$ cat src/rtl/int_arbiter.sv
// Bus-request interrupt arbiter: picks the highest-level eligible device,
// presents its vector to the CPU until acknowledged or withdrawn, then
// returns a one-cycle acknowledge to that device.
module int_arbiter #(
    parameter int                  NDEV       = 4,
    parameter logic [3*NDEV-1:0]   DEV_LEVELS = 12'b101_100_100_110
) (
    input  logic                clk,
    input  logic                reset,
    input  logic [NDEV-1:0]     dev_req,
    input  logic [8*NDEV-1:0]   dev_vectors,
    input  logic [2:0]          cpu_ipl,
    input  logic                interrupt_ack,
    output logic                interrupt,
    output logic [7:0]          vector,
    output logic [NDEV-1:0]     dev_ack,
    output logic [2:0]          grant_level
);

    localparam int IW = (NDEV > 1) ? $clog2(NDEV) : 1;

    typedef enum logic [1:0] {
        IDLE    = 2'd0,
        GRANT   = 2'd1,
        ACK     = 2'd2,
        RECOVER = 2'd3
    } state_t;

    state_t          state_reg;
    logic [IW-1:0]   grant_idx_reg;

    logic [2:0]      dev_level [NDEV];
    logic [7:0]      dev_vec   [NDEV];
    logic [NDEV-1:0] eligible;

    logic [IW-1:0]   win_idx;
    logic [2:0]      win_level;
    logic            win_any;

    // Per-device level/vector unpacking and eligibility against CPU priority.
    // Level 0 can never exceed cpu_ipl, so it is never eligible.
    genvar gi;
    generate
        for (gi = 0; gi < NDEV; gi++) begin : g_dev
            assign dev_level[gi] = DEV_LEVELS[3*gi +: 3];
            assign dev_vec[gi]   = dev_vectors[8*gi +: 8];
            assign eligible[gi]  = dev_req[gi] && (dev_level[gi] > cpu_ipl);
        end
    endgenerate

    // Winner search: scan from the top index down with >= so that on a level
    // tie the lowest index is the last to overwrite and therefore wins.
    always_comb begin
        win_idx   = '0;
        win_level = '0;
        win_any   = 1'b0;
        for (int i = NDEV - 1; i >= 0; i--) begin
            if (eligible[i] && (!win_any || dev_level[i] >= win_level)) begin
                win_idx   = IW'(i);
                win_level = dev_level[i];
                win_any   = 1'b1;
            end
        end
    end

    // Grant sequencer with registered outputs; the grant is frozen from the
    // moment it is taken until ack or passive release (no preemption).
    always_ff @(posedge clk) begin
        if (reset) begin
            state_reg     <= IDLE;
            grant_idx_reg <= '0;
            interrupt     <= 1'b0;
            vector        <= '0;
            dev_ack       <= '0;
            grant_level   <= '0;
        end else begin
            case (state_reg)
                IDLE: begin
                    dev_ack <= '0;
                    if (win_any) begin
                        state_reg     <= GRANT;
                        grant_idx_reg <= win_idx;
                        interrupt     <= 1'b1;
                        vector        <= dev_vec[win_idx];
                        grant_level   <= win_level;
                    end
                end
                GRANT: begin
                    // Ack takes priority over a simultaneous withdrawal.
                    if (interrupt_ack) begin
                        state_reg              <= ACK;
                        interrupt              <= 1'b0;
                        dev_ack                <= '0;
                        dev_ack[grant_idx_reg] <= 1'b1;
                    end else if (!eligible[grant_idx_reg]) begin
                        state_reg   <= IDLE;
                        interrupt   <= 1'b0;
                        vector      <= '0;
                        grant_level <= '0;
                    end
                end
                ACK: begin
                    state_reg   <= RECOVER;
                    dev_ack     <= '0;
                    vector      <= '0;
                    grant_level <= '0;
                end
                RECOVER: begin
                    // Idle cycle lets the acknowledged device drop its request.
                    state_reg <= IDLE;
                end
                default: begin
                    state_reg   <= IDLE;
                    interrupt   <= 1'b0;
                    vector      <= '0;
                    dev_ack     <= '0;
                    grant_level <= '0;
                end
            endcase
        end
    end

endmodule

$ cat config.mk
export PLATFORM = asap7
export DESIGN_NAME = int_arbiter
export DESIGN_NICKNAME = d
export VERILOG_FILES = /design/src/rtl/int_arbiter.sv
export SDC_FILE = /design/constraint.sdc
export NUM_CORES = 1
export LEC_CHECK = 0
export ABC_CLOCK_PERIOD_IN_PS = 200
export BUFFER_PORTS_ARGS = -buffer_cell BUFx2_ASAP7_75t_R
export CORE_MARGIN = 2
export CORE_UTILIZATION = 40
export CORNER = BC
export DETAILED_ROUTE_END_ITERATION = 8
export PLACE_DENSITY_LB_ADDON = 0.08
export RECOVER_POWER = 25
export SETUP_SLACK_MARGIN = 5.0
export SKIP_CTS_REPAIR_TIMING = 1
export SYNTH_ARGS = -nofsm -noshare
export SYNTH_HDL_FRONTEND = slang
export SYNTH_SLANG_ARGS = --single-unit
$ cat constraint.sdc
# times in ps, capacitances in fF
create_clock -name clk -period 200 [get_ports clk]
set_clock_uncertainty 10 [all_clocks]
set_input_delay 40 -clock clk [delete_from_list [all_inputs] [get_ports clk]]
set_output_delay 40 -clock clk [all_outputs]
set_load 0.5 [all_outputs]
==> impl_metrics.json, run 1 <==
{
  "slew_headroom_pct": 85.8,
  "largest_reg_flops": 8,
  "synth-seq-cells": 20,
  "rr_startpoint": "grant_idx_reg[1]",
  "grt_pass1_wl_um": 803,
  "ir_worst_vdd_mv": 3.26,
  "start_kind": "register",
  "core_um2": 46.3,
  "clk_path_buf_depth": 2,
  "netlist_area_um2": 19.4,
  "largestRegisters": "vector (8), dev_ack (4), grant_level (3)",
  "regMostFlops": "vector",
  "first_global_vias": 1627,
  "grt.overflow.total": 0,
  "cp.required_ps": 217,
  "ys_seq_area_share_pct": 30.1,
  "wirelength_um": 493,
  "dp.cells": 283,
  "tritoncts": "done",
  "p_leak_nw": 16.7,
  "path_clk_slew_ps": 27,
  "final_cells": 288,
  "nNetsFinal": 281,
  "yosys_warnings": 1,
  "drt_iter0_drc": 41,
  "maxCapViolations": 0,
  "period_needed_ps": 195,
  "fin_area_um2": 26.3,
  "port_buffers": 57,
  "setup_viol": 0,
  "rsz0062_at_grt": "yes",
  "min_to": "state_reg[0]",
  "cts_root_buf": "BUFx2",
  "worstPathMaxFanout": 8,
  "power.density_nw_per_um2": 16300,
  "yosysMostFrequentCell": "AND2x2",
  "synth.net_count": 207,
  "synth_top_cell_by_area": "DFFHQNx1",
  "cts_buffers": 3,
  "die-area_um2": 120,
  "synthToLayoutAreaGrowth_pct": 35.8,
  "min_path_cells": 3,
  "end_kind": "register",
  "drive_gt1_share_pct": 60.5,
  "worstMarginPinSlew_ps": 45.4,
  "rows": 25,
  "crit_start": "grant_idx_reg[1]",
  "antenna_left": 0,
  "place_area_um2": 25.9,
  "outcome": "completed",
  "synth_area_leaders": "DFFHQNx1 (30%), AND2x2 (12%), AO21x1 (7.2%)",
  "synthCells": 165,
  "ys.flop_type": "DFFHQNx1",
  "synthArstFlopShare_pct": 0,
  "gp_congestion": 0.547,
  "synth_common_cells": "AND2x2 (26), INVx1 (25), DFFHQNx1 (20), AO21x1 (16), OA21x2 (10)",
  "path_class": "reg2reg",
  "antennaDiodeCount": 0,
  "clock_sinks": 20,
  "slew_viol_final": 0,
  "cts_max_level": 1,
  "netlist-cell-type-count": 29,
  "wl_per_cell_um": 1.71,
  "rrSetupSlack_ps": 5,
  "fp.dieW_um": 11.0,
  "dp.final_hpwl_um": 424,
  "grt_max_degree": 17,
  "die_y_um": 11.0,
  "hold_viol_final": 0,
  "vias": 1715,
  "ios": 58,
  "fmax_ghz": 5.13,
  "rr_worst_depth": 6,
  "worstPathArrival_ps": 212,
  "initial_core_util_pct": 41.9,
  "drtPass1Iterations": 4,
  "rr_endpoint": "vector[4]",
  "avgViaCountPerCell": 5.95,
  "clk_latency_ps": 35,
  "post-route-period-util_pct": 97.5,
  "netlist.area_leader.share_pct": 30.1,
  "hold_path_class": "in2reg",
  "grt_util_all_layers_pct": 4.99,
  "min_from": "reset",
  "syn_area_per_cell_um2": 0.117,
  "drcViolationCount": 0
}
## critical path, stage by stage, from the launching register on
cell and delay, ps:
DFFHQNx2 50, INVx2 7, OR4x1 24, OA211x2 28, AO31x2 18, AOI21x1 20, AO221x2 29
## power breakdown
group | internal [mW] | switching (mW)
clock network | 0.0325 | 0.0474
registers | 0.173 | 0.00756
logic | 0.0943 | 0.0744
total | 0.300 | 0.129
## final cells by class
cell class	instances	area [um^2]
multi-input combinational	110	11.5
sequential	20	5.86
inverter	29	1.33
clock buffer	4	0.335
timing repair buffer	75	5.82
tap	50	1.46
fill	268	20.0
## per-layer routing
metal	up-vias	wire length [um]	GRT usage, %
M1	708	-	-
M2	857	192	11.0
M3	116	212	8.96
M4	34	58	2.61
M5	0	29	1.83
M6	0	0	0
M7	-	0	0
## cells by family (layout without fill, tap and decap cells)
kind of cell    after synthesis  after routing  synth area share, %
buf+inv                      35            108                 10.5
simple gates                 55             55                 26.0
compound gates               55             55                 33.4
flops                        20             20                 30.1
## cells in the final DEF (no fill, tap or decap), types with 2 or more instances in the layout
master	n
OR3x1	5
AND2x2	26
NAND2x1	6
OA21x2	10
AOI21x1	4
OR4x1	2
NOR2x1	2
BUFx6f	2
AO221x2	8
AOI22x1	2
AND3x1	5
AOI211x1	2
BUFx3	14
INVx2	4
INVx1	25
DFFHQNx2	2
DFFHQNx1	18
AND2x4	2
OAI21x1	3
OA211x2	4
AO21x1	16
AND4x1	2
OR2x2	4
AO21x2	2
BUFx2	62
## how the worst max path moves through the flow
stage                end  slack (ps)  cells past startpoint
2_1_floorplan  vector[0]           7                      6
3_3_place_gp   vector[6]          -5                      7
3_5_place_dp   vector[6]         -10                      7
4_1_cts        vector[4]           4                      6
5_1_grt        vector[4]           1                      6
6_report       vector[4]           5                      6
## through the flow
step | hold slack (ps) | TNS (ps) | utilization [%] | power (mW) | setup WS (ps)
detailed placement | 30.4 | -55.0 | 56.0 | 0.356 | -9.87
global placement | 30.5 | -34.9 | 56.0 | 0.355 | -5.20
global route | 17.3 | 0 | 56.9 | 0.444 | 1.32
floorplan | 29.0 | 0 | - | 0.300 | 6.62
finish | 17.3 | 0 | 56.9 | 0.429 | 5.07
CTS | 16.6 | 0 | 56.7 | 0.432 | 4.42
(Power assumes the default switching activity.)
==> inputs of run 2 (changes only) <==
--- a/config.mk
+++ b/config.mk
@@ -10,6 +10,7 @@
 export CORE_MARGIN = 2
 export CORE_UTILIZATION = 40
 export CORNER = BC
+export CTS_BUF_LIST = BUFx8_ASAP7_75t_R
 export DETAILED_ROUTE_END_ITERATION = 8
 export PLACE_DENSITY_LB_ADDON = 0.08
 export RECOVER_POWER = 25
==> run 2 against run 1 <==
  * Register-to-register slack gained 3 ps
  * Flip-flop and latch count is the same
  * Non-clock buffer count shrank 1
==> impl_metrics.json, run 2 (synthesis gave the netlist of run 1 again) <==
{
  "grt.overflow.total": 0,
  "rows": 25,
  "end_kind": "register",
  "crit_family": "compound AO/OA/AOI/OAI gates",
  "nNetsFinal": 280,
  "fp.dieW_um": 11.0,
  "grt_max_degree": 17,
  "start_kind": "register",
  "slew_headroom_pct": 85.8,
  "layout_common_cells": "BUFx2 (58), AND2x2 (26), INVx1 (25), DFFHQNx1 (18), AO21x1 (16)",
  "tritoncts": "done",
  "core_um2": 46.3,
  "layout_commonest_cell": "BUFx2",
  "rrSetupSlack_ps": 8,
  "clk_path_buf_depth": 2,
  "grt_use_m4_pct": 2.51,
  "drt_iter0_drc": 44,
  "cts_root_buf": "BUFx8",
  "fmax_ghz": 5.20,
  "die_y_um": 11.0,
  "grt_pass1_wl_um": 804,
  "wirelength_um": 490,
  "dp.final_hpwl_um": 424,
  "slew_viol_final": 0,
  "largestRegisters": "vector (8), dev_ack (4), grant_level (3)",
  "worstPathMaxFanout": 8,
  "power.density_nw_per_um2": 18400,
  "use_m2_pct": 11.1,
  "drive_gt1_share_pct": 60.3,
  "port_buffers": 57,
  "wl_per_cell_um": 1.71,
  "p_leak_nw": 17.1,
  "period_needed_ps": 192,
  "critical-path-max-stage-delay_ps": 47,
  "hold_viol_final": 0,
  "antennaDiodeCount": 0,
  "worstMarginPinSlew_ps": 45.4,
  "vias": 1690,
  "use_m3_pct": 8.88,
  "worst_path_max_delay_cell": "DFFHQNx2",
  "rr_worst_depth": 6,
  "cp-endpoint": "vector[4]",
  "cp.depth": 6,
  "post-route-period-util_pct": 96.2,
  "rr_endpoint": "vector[4]",
  "gp_congestion": 0.547,
  "crit_start": "grant_idx_reg[1]",
  "initial_core_util_pct": 41.9,
  "rsz0062_at_grt": "yes",
  "ios": 58,
  "avgViaCountPerCell": 5.89,
  "hold_path_class": "in2reg",
  "clock_sinks": 20,
  "cts_max_level": 1,
  "largest_reg_flops": 8,
  "setup_viol": 0,
  "rr_startpoint": "grant_idx_reg[1]",
  "path_class": "reg2reg",
  "synthToLayoutAreaGrowth_pct": 37.3,
  "cp_cell_sequence": "INVx2, OR4x1, OA211x2, AO31x2, AOI21x1, AO221x2",
  "grt_util_all_layers_pct": 4.98,
  "clk_latency_ps": 34,
  "cts_buffers": 3,
  "cp.required_ps": 217,
  "outcome": "completed",
  "fin_area_um2": 26.6,
  "drcViolationCount": 0,
  "setup_tns_ps": 0,
  "ir_worst_vdd_mv": 4.90,
  "antenna_left": 0,
  "path_buf_inv": 1,
  "regMostFlops": "vector",
  "worstPathArrival_ps": 209,
  "die-area_um2": 120,
  "first_global_vias": 1618,
  "grt.busiest_layer": "M2",
  "drtPass1Iterations": 4,
  "place_area_um2": 25.9,
  "maxCapViolations": 0,
  "path_clk_slew_ps": 12
}
[run 2: per-stage QoR]
| step | power, mW | std cells | hold WS (ps) | utilization [%] | worst slack, ps |
|---|---|---|---|---|---|
| 5_1_grt | 0.505 | 287 | 21.4 | 57.5 | 3.30 |
| 4_1_cts | 0.493 | 287 | 20.2 | 57.5 | 8.13 |
| 2_1_floorplan | 0.300 | 165 | 29.0 | - | 6.62 |
| 3_5_place_dp | 0.356 | 283 | 30.4 | 56.0 | -9.87 |
| 6_report | 0.490 | 287 | 20.1 | 57.5 | 7.67 |
| 3_3_place_gp | 0.355 | 283 | 30.5 | 56.0 | -5.20 |
[run 2: how the worst min path moves through the flow]
stage / slack (ps) / startpoint / cells after the start / endpoint
3_5_place_dp: 30 / interrupt / 1 / interrupt
2_1_floorplan: 29 / interrupt / 1 / interrupt
3_3_place_gp: 30 / interrupt / 1 / interrupt
6_report: 20 / reset / 3 / state_reg[0]
5_1_grt: 21 / reset / 3 / grant_level[0]
4_1_cts: 20 / reset / 3 / grant_level[0]
[run 2: cell type report]
cell class | instances | area [um^2]
Clock buffer | 4 | 0.700
Fill cell | 265 | 19.7
Inverter | 29 | 1.33
Multi-Input combinational cell | 110 | 11.5
Sequential cell | 20 | 5.86
Tap cell | 50 | 1.46
Timing Repair Buffer | 74 | 5.74
[run 2: layer usage]
layer	part of all wire [%]	vias up	wire length, um
M6	0	0	0
M2	39	837	192
M1	-	706	-
M5	5.9	0	29
M4	12	34	59
M7	0	-	0
M3	43	113	210
[run 2: tightest hold or removal path: cells and delay by family]
family / cells / cell delay [ps]
buf+inv: 2 / 28
compound gates: 1 / 7
[run 2: report_power, final]
part / switching (mW) / leakage (nW) / internal, mW
combinational: 0.0741 / 13.1 / 0.0939
sequential: 0.00762 / 3.34 / 0.174
clock: 0.0492 / 0.609 / 0.0904
total: 0.131 / 17.1 / 0.359
==> inputs of run 3 (changes only) <==
--- a/config.mk
+++ b/config.mk
@@ -5,7 +5,7 @@
 export SDC_FILE = /design/constraint.sdc
 export NUM_CORES = 1
 export LEC_CHECK = 0
-export ABC_CLOCK_PERIOD_IN_PS = 200
+export ABC_CLOCK_PERIOD_IN_PS = 250
 export BUFFER_PORTS_ARGS = -buffer_cell BUFx2_ASAP7_75t_R
 export CORE_MARGIN = 2
 export CORE_UTILIZATION = 40
==> constraint.sdc (replaced) <==
# times in ps, capacitances in fF
create_clock -name clk -period 250 [get_ports clk]
set_clock_uncertainty 10 [all_clocks]
set_input_delay 50 -clock clk [delete_from_list [all_inputs] [get_ports clk]]
set_output_delay 50 -clock clk [all_outputs]
set_load 0.5 [all_outputs]
==> run 3 against run 2 <==
  * Sequential power decreased by 19%
  * Global-route usage decreased by 0.13 points
  * Sequential share of layout area increased by 1.3 points
  * Largest power group unchanged
  * Power decreased by 27%
  * Highest routed layer unchanged
  * Non-clock buffer count decreased by 15
  * Final cell count decreased by 5.6%
  * Flip-flop and latch count unchanged
  * Design area decreased by 6.1%
  * Worst setup slack improved by 37 ps
  * Fmax decreased by 6.2%
  * Via count decreased by 4.4%
  * Combinational power decreased by 30%
==> impl_metrics.json, run 3 (synthesis gave the netlist of run 1 again) <==
{
  "grt_util_all_layers_pct": 4.85,
  "rows": 25,
  "min_to": "interrupt",
  "grt.overflow.total": 0,
  "wl_m4_um": 29,
  "largestRegisters": "vector (8), dev_ack (4), grant_level (3)",
  "critical-path-max-stage-delay_ps": 53,
  "end_kind": "register",
  "rr_startpoint": "grant_idx_reg[1]",
  "layout_common_cells": "BUFx2 (58), AND2x2 (26), INVx1 (25), DFFHQNx1 (20), AO21x1 (16)",
  "nNetsFinal": 265,
  "rrSetupSlack_ps": 45,
  "synthToLayoutAreaGrowth_pct": 28.9,
  "dp.final_hpwl_um": 410,
  "setup_viol": 0,
  "whs_ps": 21.7,
  "largest_reg_flops": 8,
  "path_clk_slew_ps": 12,
  "crit_family": "compound AO/OA/AOI/OAI gates",
  "cts_max_level": 1,
  "initial_core_util_pct": 41.9,
  "setup_tns_ps": 0,
  "wirelength_um": 474,
  "rsz0062_at_grt": "no",
  "power.density_nw_per_um2": 14300,
  "wl_per_cell_um": 1.75,
  "antennaDiodeCount": 0,
  "antenna_left": 0,
  "final_cells": 271,
  "avgViaCountPerCell": 5.96,
  "layout_commonest_cell": "BUFx2",
  "die_y_um": 11.0,
  "fp.dieW_um": 11.0,
  "min_path_cells": 2,
  "crit_start": "grant_idx_reg[1]",
  "hold_path_class": "in2reg",
  "start_kind": "register",
  "regMostFlops": "vector",
  "drtPass1Iterations": 3,
  "grt_pass1_wl_um": 765,
  "m3_length_um": 202,
  "path_buf_inv": 1,
  "vias": 1616,
  "slew_viol_final": 0,
  "dp.cells": 268,
  "maxCapViolations": 0,
  "worstPathArrival_ps": 222,
  "slew_headroom_pct": 74.0,
  "first_global_vias": 1577,
  "finalPower_mw": 0.358,
  "rr_endpoint": "vector[6]",
  "p_leak_nw": 15.4,
  "pre_cts_slack_ps": 25.7,
  "tritoncts": "done",
  "drive_gt1_share_pct": 56.6,
  "drt_iter0_drc": 43,
  "cp_cell_sequence": "INVx2, OR4x1, OA211x2, AO31x2, AOI21x1, AO221x2",
  "clock_sinks": 20,
  "finalWorstSetupSlack_ps": 44.9,
  "cts_buffers": 3,
  "post-route-period-util_pct": 82.0,
  "cts_root_buf": "BUFx8",
  "outcome": "completed",
  "worstMarginPinSlew_ps": 83.2,
  "min_from": "reset",
  "ir_worst_vdd_mv": 3.02,
  "ios": 58,
  "die-area_um2": 120,
  "clk_latency_ps": 34,
  "rr_worst_depth": 6,
  "clk_path_buf_depth": 2,
  "cp.required_ps": 267,
  "core_um2": 46.3,
  "grt_max_degree": 18,
  "period_needed_ps": 205,
  "gp_congestion": 0.510,
  "wl_m2_um": 196,
  "worstPathMaxFanout": 8,
  "port_buffers": 57,
  "fmax_ghz": 4.88,
  "path_class": "reg2reg",
  "hold_viol_final": 0,
  "worst_path_max_delay_cell": "DFFHQNx1",
  "drcViolationCount": 0
}
run 3: per-layer routing:
layer | GRT usage, % | share of wire, % | up-vias
M2 | 10.5 | 41 | 819
M5 | 2.95 | 9.7 | 0
M1 | - | - | 675
M7 | 0 | 0 | -
M6 | 0 | 0 | 0
M3 | 8.61 | 43 | 76
M4 | 1.68 | 6.1 | 46
run 3: worst max path at each step:
stage                     slack (ps)  cells after the start        end
after floorplan                   53                      6  vector[0]
after global placement            27                      7  vector[6]
after detailed placement          26                      7  vector[6]
after CTS                         45                      6  vector[6]
after global routing              39                      6  vector[6]
final                             45                      6  vector[6]
run 3: per-stage QoR:
step | instance area, um^2 | utilization, %
after CTS | 25.0 | 54.0
after floorplan | 19.4 | -
after global routing | 25.0 | 54.0
after detailed placement | 24.5 | 52.9
final | 25.0 | 54.0
after global placement | 24.5 | 52.9
run 3: final cells by class:
type,instances,area [um^2]
multi-input combinational,110,11.5
sequential,20,5.83
clock buffer,3,0.525
tap,50,1.46
timing repair buffer,59,4.32
inverter,29,1.33
fill,287,21.3
run 3: power breakdown:
part           switching [mW]  internal [mW]  total, mW  leakage, nW
Clock                  0.0383         0.0546     0.0928        0.457
Combinational          0.0537         0.0642      0.118         11.7
Sequential            0.00795          0.139      0.147         3.26
